`config.mk`:
```
export PLATFORM = ihp-sg13g2
export DESIGN_NAME = gen_if_skid_stage
export DESIGN_NICKNAME = d
export VERILOG_FILES = /design/src/rtl/gen_if_skid_stage.sv
export SDC_FILE = /design/constraint.sdc
export NUM_CORES = 1
export LEC_CHECK = 0
export BUFFER_PORTS_ARGS = -buffer_cell sg13g2_buf_2
export CAP_MARGIN = 10
export CORE_ASPECT_RATIO = 2
export CORE_UTILIZATION = 25
export CTS_CLUSTER_DIAMETER = 30
export DETAILED_ROUTE_END_ITERATION = 7
export PLACE_DENSITY_LB_ADDON = 0.2
export SKIP_CTS_REPAIR_TIMING = 1
export SLEW_MARGIN = 40
export SYNTH_ARGS = -nofsm -noshare
export SYNTH_HDL_FRONTEND = slang
export SYNTH_SLANG_ARGS = --single-unit
```
`constraint.sdc`:
```
create_clock -name clk -period 1.89 [get_ports clk]
set_input_delay 0.0945 -clock clk [delete_from_list [all_inputs] [get_ports clk]]
set_output_delay 0.0945 -clock clk [all_outputs]
set_load 0.02 [all_outputs]
```
`src/rtl/gen_if_skid_stage.sv`:
```
// rtl/gen_if_skid_stage.sv - two-entry registered valid/ready skid stage with generate-selected transform
// Both entries hold already-transformed data; in_ready is a flop so it never follows out_ready combinationally.
module gen_if_skid_stage #(
    parameter int P = 0,
    parameter int W = 8
) (
    input  logic         clk,
    input  logic         rst,
    input  logic         in_valid,
    output logic         in_ready,
    input  logic [W-1:0] in_data,
    output logic         out_valid,
    input  logic         out_ready,
    output logic [W-1:0] out_data,
    output logic [15:0]  xfer_count
);

    typedef enum logic [1:0] {
        ST_EMPTY = 2'd0,
        ST_ONE   = 2'd1,
        ST_TWO   = 2'd2
    } state_t;

    state_t        state_q, state_d;
    logic [W-1:0]  main_q, main_d;
    logic [W-1:0]  skid_q, skid_d;
    logic [15:0]   count_q, count_d;
    logic          in_ready_q;
    logic [W-1:0]  xf_data;
    logic          in_hs;
    logic          out_hs;

    generate
        if (P == 1) begin : g_incr
            assign xf_data = in_data + W'(1);
        end else begin : g_pass
            assign xf_data = in_data;
        end
    endgenerate

    assign in_ready   = in_ready_q;
    assign out_valid  = (state_q != ST_EMPTY);
    assign out_data   = main_q;
    assign xfer_count = count_q;

    assign in_hs  = in_valid && in_ready_q;
    assign out_hs = out_valid && out_ready;

    always_comb begin
        state_d = state_q;
        main_d  = main_q;
        skid_d  = skid_q;
        count_d = count_q;
        case (state_q)
            ST_EMPTY: begin
                if (in_hs) begin
                    state_d = ST_ONE;
                    main_d  = xf_data;
                end
            end
            ST_ONE: begin
                if (in_hs && out_hs) begin
                    main_d = xf_data;
                end else if (out_hs) begin
                    state_d = ST_EMPTY;
                end else if (in_hs) begin
                    state_d = ST_TWO;
                    skid_d  = xf_data;
                end
            end
            ST_TWO: begin
                if (out_hs) begin
                    state_d = ST_ONE;
                    main_d  = skid_q;
                end
            end
            default: state_d = ST_EMPTY;
        endcase
        if (out_hs && (count_q != 16'hFFFF)) begin
            count_d = count_q + 16'd1;
        end
    end

    always_ff @(posedge clk) begin
        if (rst) begin
            state_q    <= ST_EMPTY;
            main_q     <= '0;
            skid_q     <= '0;
            count_q    <= '0;
            in_ready_q <= 1'b0;
        end else begin
            state_q    <= state_d;
            main_q     <= main_d;
            skid_q     <= skid_d;
            count_q    <= count_d;
            // Ready for the next edge is decided from the next state, not from out_ready.
            in_ready_q <= (state_d != ST_TWO);
        end
    end

endmodule

```
==> results of run 1 <==
[cell usage in the layout, fill, tap and decap left out]
master | netlist | final
or2_1 | 2 | 2
mux2_1 | 30 | 30
buf_8 | 0 | 9
buf_1 | 7 | 9
nor4_1 | 2 | 2
nand2_1 | 7 | 7
nor2b_2 | 1 | 1
nor3_2 | 3 | 3
nor2_2 | 1 | 1
a21oi_1 | 8 | 8
nor4_2 | 3 | 3
and4_1 | 2 | 2
xor2_1 | 1 | 1
xnor2_1 | 2 | 2
o21ai_1 | 6 | 6
nor2_1 | 10 | 10
nand3_1 | 6 | 6
nand2b_1 | 2 | 2
tiehi | 1 | 35
nand3b_1 | 1 | 1
inv_1 | 9 | 14
and2_1 | 1 | 1
nand4_1 | 6 | 6
dfrbpq_1 | 35 | 35
a221oi_1 | 2 | 2
or4_2 | 1 | 1
a21o_1 | 2 | 2
nor2b_1 | 30 | 30
buf_2 | 2 | 38
nor3_1 | 4 | 4
[power by group]
part           switching, mW  internal, mW
clock                  0.218         0.357
sequential           0.00808          1.03
combinational         0.0533        0.0520
total                  0.280          1.44
[worst max path at each step]
stage	cells past startpoint	end	slack (ns)
finish	3	out_data[0]	0.61
global route	3	out_data[1]	0.46
CTS	3	out_data[0]	0.57
detailed placement	3	out_data[3]	0.58
global placement	3	out_data[0]	0.61
floorplan	5	xfer_count[10]	0.74
[routing by layer]
| layer | wire length [um] | GRT usage | up-vias | part of all wire |
|---|---|---|---|---|
| Metal2 | 4085 | 0.1200 | 617 | 0.63 |
| Metal1 | - | - | 811 | - |
| Metal4 | 102 | 0 | 0 | 0.016 |
| Metal3 | 2265 | 0.05330 | 18 | 0.35 |
| Metal5 | 0 | 0 | - | 0 |
[flip-flops by register name, indices dropped and copies added (netlist names)]
signal and cells:
in_ready 1, skid_q 8, xfer_count 16, out_data 8, state_q 2
[cells by family after synthesis]
kind of cell,Yosys count,synth area share
AO/OA/AOI/OAI,18,0.05277
XOR/XNOR,3,0.01266
buffers and inverters,19,0.03852
flip-flops,35,0.4987
multiplexers,30,0.1583
other,1,0.002111
AND/OR/NAND/NOR,82,0.2369
[critical path: cells and delay by family (launching register included)]
family | cells | cell delay (ns)
compound gates | 1 | 0.50
flops | 1 | 0.20
mux | 1 | 0.27
simple gates | 1 | 0.19
[area by class of cell]
type | instances | share of cell area
Sequential cell | 35 | 0.4033
Multi-Input combinational cell | 133 | 0.3726
Timing Repair Buffer | 47 | 0.09646
Tie cell | 35 | 0.05975
Clock buffer | 9 | 0.04994
Inverter | 9 | 0.01152
Clock inverter | 5 | 0.006402
[per-stage QoR]
step	util	hold slack, ns	worst slack, ns	power, mW
CTS	0.3168	0.08868	0.5712	1.739
detailed placement	0.2989	0.2780	0.5796	1.150
floorplan	-	0.2197	0.7426	1.112
global route	0.3168	0.09956	0.4618	1.783
global placement	0.2989	0.2761	0.6057	1.149
finish	0.3168	0.09786	0.6064	1.716
==> summary.md, run 1 <==
| Metric | Value |
|---|---|
| Placed insts | `259` |
| Gpl congestion | `0.4629` |
| Startpoint types | `flop` |
| Fraction of layout cells with a size suffix above 1 | `0.2051` |
| Setup tns final | `0 ns` |
| Number of global-route vias before repair | `1497` |
| Area share of the largest cell type after synthesis | `0.4987` |
| Clk slew on worst S/H paths | `0.03 ns` |
| CTS tree | `built` |
| Lkg Pwr | `581.2 nW` |
| Hpwl dp | `5.170 mm` |
| Crit path max-delay cell type | `o21ai_1` |
| GR Util All Layers | `0.04110` |
| Fmax achieved | `779.0 MHz` |
| Seq/Total Area, Yosys | `0.4987` |
| Final Non-Filler Cells | `273` |
| # rows | `43` |
| Max-fanout violation count | `0` |
| Critical path peak fanout | `8` |
| Hold violation count in the final report | `0` |
| Initial core utilization | `0.2562` |
| Drt total wl | `6.453 mm` |
| CTS Sinks | `35` |
| Synthesis warning total | `1` |
| Register area | `1715 sq um` |
| Gate Count Post-Synth | `188` |
| Reg2reg setup slack | `0.61 ns` |
| Setup CP Type | `reg2reg` |
| Global-route wire length before repair | `9.993 mm` |
| Largest net degree at the start of global routing | `9` |
| Synth cell types | `30` |
| Vias | `1446` |
| Via/cell ratio | `5.297` |
| Fill cell count | `929` |
| DR pass1 iterations | `4` |
| Final setup viols | `0` |
| ANT cells | `0` |
| Pwr per Cell Area | `403.6 nW/um^2` |
| Slew margin rel. | `0.7740` |
| Reg2reg end | `out_data[0]` |
| Final net count | `282` |
| DR DRC count | `0` |
| Hold Path Class | `in2reg` |
| FF+latch count, synth | `35` |
| DIE AREA | `23690 sq um` |
| Drt initial violations | `69` |
| Placed cell area | `4012 sq um` |
| Reg2reg path depth | `3` |
| CP max stage delay | `0.50 ns` |
| Max-Cap Viols | `0` |
| Tap Cells | `0` |
| Slew at the pin closest to its max-slew limit | `0.5666 ns` |
| Count leader, synth | `dfrbpq_1` |
| Post-route ant nets | `0` |
| Root buf cell | `buf_8` |
| GRT overflow | `0` |
| CTS Buf Count | `9` |
| Die X | `117.9 um` |
| Max clock buf depth | `2` |
| Top cells by count, synth | `35 x dfrbpq_1, 30 x mux2_1, 30 x nor2b_1` |
| Tcrit/Tclk final | `0.6792` |
| Setup Skew | `0.002239 ns` |
| Worst skew pair latency | `0.17 ns` |
| Initial antenna violation count | `0` |
| Critical-path cell list | `nand3b_1, o21ai_1, mux2_1` |
| Post-route minimum period | `1.284 ns` |
| Synthesized cell area | `3438 sq um` |
| Hold path endpoint | `skid_q[4]` |
| Outcome | `completed` |
| Main flop type after synthesis | `dfrbpq_1` |
| RSZ-0062 raised after global routing | `false` |
| Req. time, crit path | `1.94 ns` |
| Placeable Area | `13420 sq um` |
| Crit path capture type | `flop` |
| Fin. max-slew vios | `0` |
| Worst hold path cell count | `2` |
| CP startpoint | `state_q[1]` |
| Routed len/inst | `23.64 um` |
| Max H-tree Level | `3` |
| Layout Area Growth over Synthesis | `23.64%` |
| Multi-input logic area | `1584 sq um` |
| Die Y | `200.9 um` |
| Port Buffer Count | `37` |
| Cell taking the most area after synthesis | `dfrbpq_1` |
| Mapped Avg Cell Area | `18.29 sq um` |
| IO Pins | `38` |
| Finished Cell Area | `4251 sq um` |
| Arrival time worst endpoint | `1.34 ns` |
| Hold path startpoint | `rst` |
| R2R Path Start | `state_q[1]` |
| Peak supply drop | `2119 uV` |
| Area contributors post-synth | `dfrbpq_1 50%, mux2_1 16%, nor2b_1 7.9%` |
(Power assumes the default switching activity.)
==> run 2: changes to the inputs <==
ABC_AREA = 1   (was not set)
clock period = 1.2 ns   (was 1.89 ns; I/O delays follow)
==> run 2 against run 1 <==
Effect of this change: the run now ends with negative setup slack unresolved; sequential cell count did not move; first-iteration DRC count fell by 2.9%; via count rose by 13%; register-to-register slack got worse by 0.86 ns; wire length rose by 5.9%; die area fell by 3.1%.
==> summary.md, run 2 <==
| Metric | Value |
|---|---|
| Outcome | `finished with violations` |
| Failing checks | `negative setup slack` |
| Setup tns final | `-3.647 ns (-3.647 ns)` |
| Count leader, synth | `dfrbpq_1` |
| Sw power | `469.4 uW (+68%)` |
| Hpwl dp | `5.344 mm (+3.4%)` |
| Fraction of layout cells with a size suffix above 1 | `0.2447 (+0.03958)` |
| Arrival time worst endpoint | `1.50 ns (+0.16 ns)` |
| Startpoint types | `flop` |
| DIE AREA | `22960 sq um (-3.1%)` |
| Crit path max-delay cell type | `dfrbpq_2` |
| Total power | `2.727 mW (+59%)` |
| Pwr per Cell Area | `619.1 nW/um^2 (+53%)` |
| Initial antenna violation count | `0 (unchanged)` |
| Global-route wire length before repair | `10.87 mm (+8.8%)` |
| GRT overflow | `0 (unchanged)` |
| Register area | `1722 sq um (+0.42%)` |
| Worst hold path cell count | `3 (+1)` |
| Vias | `1628 (+13%)` |
| Reg2reg path depth | `12 (+9)` |
| RSZ-0062 raised after global routing | `true` |
| Final setup viols | `16 (+16)` |
| Hold Path Class | `in2reg` |
| Max-Cap Viols | `0 (unchanged)` |
| Die Y | `197.5 um (-1.7%)` |
| Slew margin rel. | `0.9067 (+0.1327)` |
| Number of global-route vias before repair | `1692 (+13%)` |
| FF+latch count, synth | `35 (unchanged)` |
| Slew at the pin closest to its max-slew limit | `0.2339 ns (-0.3327 ns)` |
| Max-fanout violation count | `0 (unchanged)` |
| Root buf cell | `buf_8` |
| Fill cell count | `902 (-2.9%)` |
| Area share of the largest cell type after synthesis | `0.5195 (+0.02084)` |
| Placeable Area | `12800 sq um (-4.6%)` |
| Fin Hold WS | `0.1071 ns (+0.009234 ns)` |
| Drt initial violations | `67 (-2.9%)` |
| Sequential Power Share | `0.602 (about the same)` |
| Synth cell types | `22 (-27%)` |
| Setup CP Type | `reg2reg` |
| R2R Path Start | `xfer_count[1]` |
| Setup slack after layout | `-0.2500 ns (-0.8564 ns)` |
| Critical-path cell list | `nand2_2, nor3_2, nand4_1, nor3_2, nand3_1, nor3_2, nand3_1, buf_4, buf_8, nand3_1, nand2_1, nor2b_1` |
| Synthesized cell area | `3300 sq um (-4.0%)` |
| Reg2reg end | `xfer_count[3]` |
| Tap Cells | `0 (unchanged)` |
| CP startpoint | `xfer_count[1]` |
| Post-route ant nets | `0 (unchanged)` |
| Cell taking the most area after synthesis | `dfrbpq_1` |
| Via/cell ratio | `4.918 (-7.1%)` |
| Setup Skew | `0.003403 ns (+0.001164 ns)` |
| Max FFs per register | `16 (unchanged)` |
| Largest net degree at the start of global routing | `9 (unchanged)` |
| GR Util All Layers | `0.04477 (+0.003667)` |
| Port Buffer Count | `37 (unchanged)` |
| Layout Area Growth over Synthesis | `33.48%` |
| Reg2reg setup slack | `-0.25 ns (-0.86 ns)` |
| CTS tree | `built` |
| Req. time, crit path | `1.25 ns (-0.69 ns)` |
| # rows | `42 (-2.3%)` |
| Setup crit end | `xfer_count[3]` |
| Die X | `116.2 um (-1.4%)` |
| Cell count along the critical path | `12 (+9)` |
| Multi-input logic area | `1375 sq um (-13%)` |
| CP max stage delay | `0.19 ns (-0.31 ns)` |
| Mapped Avg Cell Area | `15.21 sq um (-17%)` |
| Final Util | `0.3441 (+0.02731)` |
| ANT cells | `0 (unchanged)` |
| Main flop type after synthesis | `dfrbpq_1` |
| Final net count | `340 (+21%)` |
| Cell-internal power | `2.257 mW (+57%)` |
| Most frequent cells in the layout | `37 x buf_2, 35 x tiehi, 34 x buf_1` |
| DR DRC count | `0 (unchanged)` |
| Seq/Total Area, Yosys | `0.5195 (+0.02084)` |
| CP bufs+invs | `2 (+2)` |
| Drt total wl | `6.831 mm (+5.9%)` |
| Top cells by count, synth | `35 x dfrbpq_1, 34 x a21oi_1, 28 x inv_1` |
| Peak supply drop | `12100 uV (+470%)` |
| Combinational share of power | `0.066 (+0.005)` |
| CTS Buf Count | `9 (unchanged)` |
| Max H-tree Level | `3 (unchanged)` |
| Post-route minimum period | `1.450 ns (+0.1664 ns)` |
| Fin. max-slew vios | `0 (unchanged)` |
| Area contributors post-synth | `dfrbpq_1 52%, a21oi_1 9.3%, nand2_1 5.7%` |
| DR pass1 iterations | `4 (unchanged)` |
| Tcrit/Tclk final | `1.208 (+0.5292)` |
| Sw frac | `0.1721 (+0.009050)` |
| Max clock buf depth | `2 (unchanged)` |
| Delay-heaviest family, CP | `simple AND/OR/NAND/NOR gates` |
| Most common cell after layout, fill and taps aside | `buf_2` |
| Routed len/inst | `20.64 um (-13%)` |
| Worst skew pair latency | `0.17 ns (about the same)` |
| Critical path peak fanout | `7 (-1)` |
| Clk slew on worst S/H paths | `0.03 ns (about the same)` |
| Crit path capture type | `flop` |
| IO Pins | `38 (unchanged)` |
| Fmax achieved | `689.6 MHz (-11%)` |
| Gate Count Post-Synth | `217 (+15%)` |
| Synthesis warning total | `1 (unchanged)` |
| Gpl congestion | `0.4856 (+4.9%)` |
| Hold violation count in the final report | `0 (unchanged)` |
| Clock share of power | `0.332 (-0.004)` |
| Initial core utilization | `0.2578 (+0.001575)` |
| Lkg Pwr | `531.9 nW (-8.5%)` |
| CTS Sinks | `35 (unchanged)` |
## run 2: changes by cell type after synthesis, sizes merged, moves of 5 or more
cell / change
nor4: -5
nor2b: -26
xnor2: +6
nand2: +21
o21ai: +14
nor2: +11
mux2: -30
a21oi: +27
inv: +19
nand3: +6
## run 2: metrics by stage
stage,setup slack (ns),cell area [sq um],instances
6_report,-0.2500,4405,331
5_1_grt,-0.4174,4405,331
3_3_place_gp,-0.2020,4041,313
4_1_cts,-0.2681,4280,327
3_5_place_dp,-0.2324,4041,313
2_1_floorplan,-0.4245,3554,251
## run 2: final cells by class
cell class,count,area share
repair buffers,75,0.1495
flip-flops and latches,35,0.3909
multi-input cells,144,0.3122
clock inverters,5,0.006178
tie cells,35,0.05766
inverters,28,0.03542
clock buffers,9,0.04819
## run 2: how the worst min path moves through the flow
stage                 from     endpoint  slack (ns)
5_1_grt         in_data[7]    skid_q[7]         0.1
3_3_place_gp   out_data[4]  out_data[4]        0.28
2_1_floorplan          rst   state_q[0]        0.18
4_1_cts         in_data[6]    skid_q[6]         0.1
6_report        in_data[3]  out_data[3]        0.11
3_5_place_dp   out_data[4]  out_data[4]        0.28
## run 2: kinds of logic (layout without fill, tap and decap cells)
group | after synthesis | after routing | synth area share
buffers and inverters | 37 | 117 | 0.08466
AOI/OAI and AO/OA | 56 | 56 | 0.1561
DFF | 35 | 35 | 0.5195
and+or+nand+nor | 80 | 80 | 0.2023
xor gates and xnor gates | 8 | 8 | 0.03518
other | 1 | 35 | 0.002199
## run 2: power groups by stage
stage	Combinational [mW]	Clock (mW)	Sequential [mW]
floorplan	0.0850	0	1.68
global placement	0.176	0	1.66
detailed placement	0.176	0	1.66
CTS	0.177	0.942	1.64
global route	0.204	0.990	1.64
finish	0.180	0.905	1.64
## run 2: layer usage
metal	vias up	GRT usage	wire, um
Metal5	-	0	0
Metal4	0	0	28
Metal3	10	0.06334	2620
Metal2	688	0.1239	4182
Metal1	930	-	-
## run 2: worst min-delay path: cells and delay by family
family / cells / cell delay (ns)
compound gates: 2 / 0.12
buf+inv: 1 / 0.06
==> run 3: changes to the inputs <==
CTS_BUF_LIST = sg13g2_buf_16   (was not set)
==> run 3 against run 2 <==
Effect of this change: the flow still finishes with violations (negative setup slack); global-route usage fell by 0.053 points; clock power increased by 69%; wire length fell by 0.31%; sequential cell count is the same; worst setup slack got worse by 0.0088 ns; non-clock buffer count did not move; final cell count is the same.
==> summary.md, run 3 (synthesized netlist as in run 2, its figures left out) <==
| Metric | Value |
|---|---|
| Failing checks | `negative setup slack` |
| GR Util All Layers | `0.04424 (-0.0005325)` |
| Layout Area Growth over Synthesis | `39.42%` |
| Hpwl dp | `5.344 mm (unchanged)` |
| Most frequent cells in the layout | `37 x buf_2, 35 x tiehi, 34 x buf_1` |
| Clk slew on worst S/H paths | `0.02 ns (about the same)` |
| Req. time, crit path | `1.23 ns (-0.02 ns)` |
| Initial core utilization | `0.2578 (unchanged)` |
| CTS Sinks | `35 (unchanged)` |
| Root buf cell | `buf_16` |
| Fin. max-slew vios | `0 (unchanged)` |
| Hold violation count in the final report | `0 (unchanged)` |
| Most common cell after layout, fill and taps aside | `buf_2` |
| Setup tns final | `-3.814 ns (-0.1664 ns)` |
| Tap Cells | `0 (unchanged)` |
| Worst skew pair latency | `0.16 ns (about the same)` |
| Metal2 usage | `0.1225 (-0.001453)` |
| Initial antenna violation count | `0 (unchanged)` |
| Fmax achieved | `685.5 MHz (-0.60%)` |
| Largest net degree at the start of global routing | `9 (unchanged)` |
| Arrival time worst endpoint | `1.49 ns (about the same)` |
| CTS Buf Count | `9 (unchanged)` |
| Via/cell ratio | `4.943 (+0.49%)` |
| Number of global-route vias before repair | `1695 (+0.18%)` |
| Final Util | `0.3594 (+0.01531)` |
| DR DRC count | `0 (unchanged)` |
| Post-route minimum period | `1.459 ns (+0.008776 ns)` |
| Fraction of layout cells with a size suffix above 1 | `0.2447 (unchanged)` |
| ANT cells | `0 (unchanged)` |
| Peak supply drop | `6297 uV (-48%)` |
| Die Y | `197.5 um (unchanged)` |
| Hold Path Class | `in2reg` |
| Tcrit/Tclk final | `1.216 (+0.007313)` |
| Routed len/inst | `20.57 um (-0.31%)` |
| # rows | `42 (unchanged)` |
| Setup Skew | `0.002363 ns (-0.001040 ns)` |
| Setup slack after layout | `-0.2588 ns (-0.008776 ns)` |
| Placed insts | `313 (unchanged)` |
| Slew margin rel. | `0.9024 (-0.004275)` |
| IO Pins | `38 (unchanged)` |
| Grt Metal3 use | `0.06257 (-0.0007686)` |
| Final setup viols | `16 (unchanged)` |
| Global-route wire length before repair | `10.76 mm (-0.99%)` |
| Clock share of power | `0.455 (+0.123)` |
| Max-fanout violation count | `0 (unchanged)` |
| Metal4 usage | `0 (unchanged)` |
| Outcome | `finished with violations` |
| Setup CP Type | `reg2reg` |
| Critical path peak fanout | `7 (unchanged)` |
| RSZ-0062 raised after global routing | `true` |
| Placeable Area | `12800 sq um (unchanged)` |
| Max H-tree Level | `3 (unchanged)` |
| GR peak layer | `Metal2` |
| Sequential Power Share | `0.491 (-0.111)` |
| Drt total wl | `6.810 mm (-0.31%)` |
| Slew at the pin closest to its max-slew limit | `0.2446 ns (+0.01072 ns)` |
| Gpl congestion | `0.4856 (unchanged)` |
| Port Buffer Count | `37 (unchanged)` |
| Post-route ant nets | `0 (unchanged)` |
| Cell-internal power | `2.797 mW (+24%)` |
| Max clock buf depth | `2 (unchanged)` |
| Max-Cap Viols | `0 (unchanged)` |
| Max FFs per register | `16 (unchanged)` |
| GRT overflow | `0 (unchanged)` |
| Pwr per Cell Area | `728.3 nW/um^2 (+18%)` |
| Startpoint types | `flop` |
| DR pass1 iterations | `4 (unchanged)` |
| Final Non-Filler Cells | `331 (unchanged)` |
| CTS tree | `built` |
| Combinational share of power | `0.054 (-0.012)` |
| Vias | `1636 (+0.49%)` |
| Final net count | `340 (unchanged)` |
| Sw frac | `0.1651 (-0.006988)` |
| Lkg Pwr | `525.9 nW (-1.1%)` |
| Drt initial violations | `50 (-25%)` |
| DIE AREA | `22960 sq um (unchanged)` |
| Sw power | `553.4 uW (+18%)` |
| Die X | `116.2 um (unchanged)` |
| Crit path capture type | `flop` |
-- run 3: cell types whose count changed in the layout (fill, tap and decap cells not counted) --
cell    change
buf_8       -9
buf_16      +9
-- run 3: final timing paths --
path	startpoint	end	slack, ns	depth (start not counted)
worst max-delay path	xfer_count[1]	xfer_count[3]	-0.26	12
worst min-delay path	in_data[0]	skid_q[0]	0.12	3
worst max register to register	xfer_count[1]	xfer_count[3]	-0.26	12
worst min register to register	out_data[6]	out_data[6]	0.29	2
-- run 3: cell type report --
cell class                      instances  area [sq um]
Multi-Input combinational cell        144          1375
Timing Repair Buffer                   75         658.6
Clock buffer                            9         408.2
Clock inverter                          5         27.22
Fill cell                             885          8201
Tie cell                               35         254.0
Sequential cell                        35          1722
Inverter                               28         156.0
-- run 3: per-layer routing --
metal	vias to the layer above	wire, um
Metal2	697	4127
Metal5	-	0
Metal4	0	47
Metal3	11	2635
Metal1	928	-
-- run 3: power by group through the flow --
stage / clock, mW / sequential [mW] / combinational (mW)
6_report: 1.53 / 1.65 / 0.180
5_1_grt: 1.61 / 1.65 / 0.204
4_1_cts: 1.56 / 1.65 / 0.177
3_5_place_dp: 0 / 1.66 / 0.176
3_3_place_gp: 0 / 1.66 / 0.176
2_1_floorplan: 0 / 1.68 / 0.0850
-- run 3: through the flow --
stage,power (mW),area [sq um],hold slack (ns),setup slack (ns)
2_1_floorplan,1.761,3554,0.1799,-0.4245
3_3_place_gp,1.833,4041,0.2776,-0.2020
3_5_place_dp,1.833,4041,0.2791,-0.2324
4_1_cts,3.386,4476,0.1031,-0.2661
5_1_grt,3.458,4601,0.1151,-0.4132
6_report,3.351,4601,0.1199,-0.2588
-- run 3: critical path, stage by stage, from the launching register on --
cell      delay [ns]
dfrbpq_2        0.18
nand2_2         0.06
nor3_2          0.08
nand4_1         0.18
nor3_2          0.15
nand3_1         0.13
nor3_2          0.10
nand3_1         0.09
buf_4           0.12
buf_8           0.09
nand3_1         0.04
nand2_1         0.05
nor2b_1         0.07
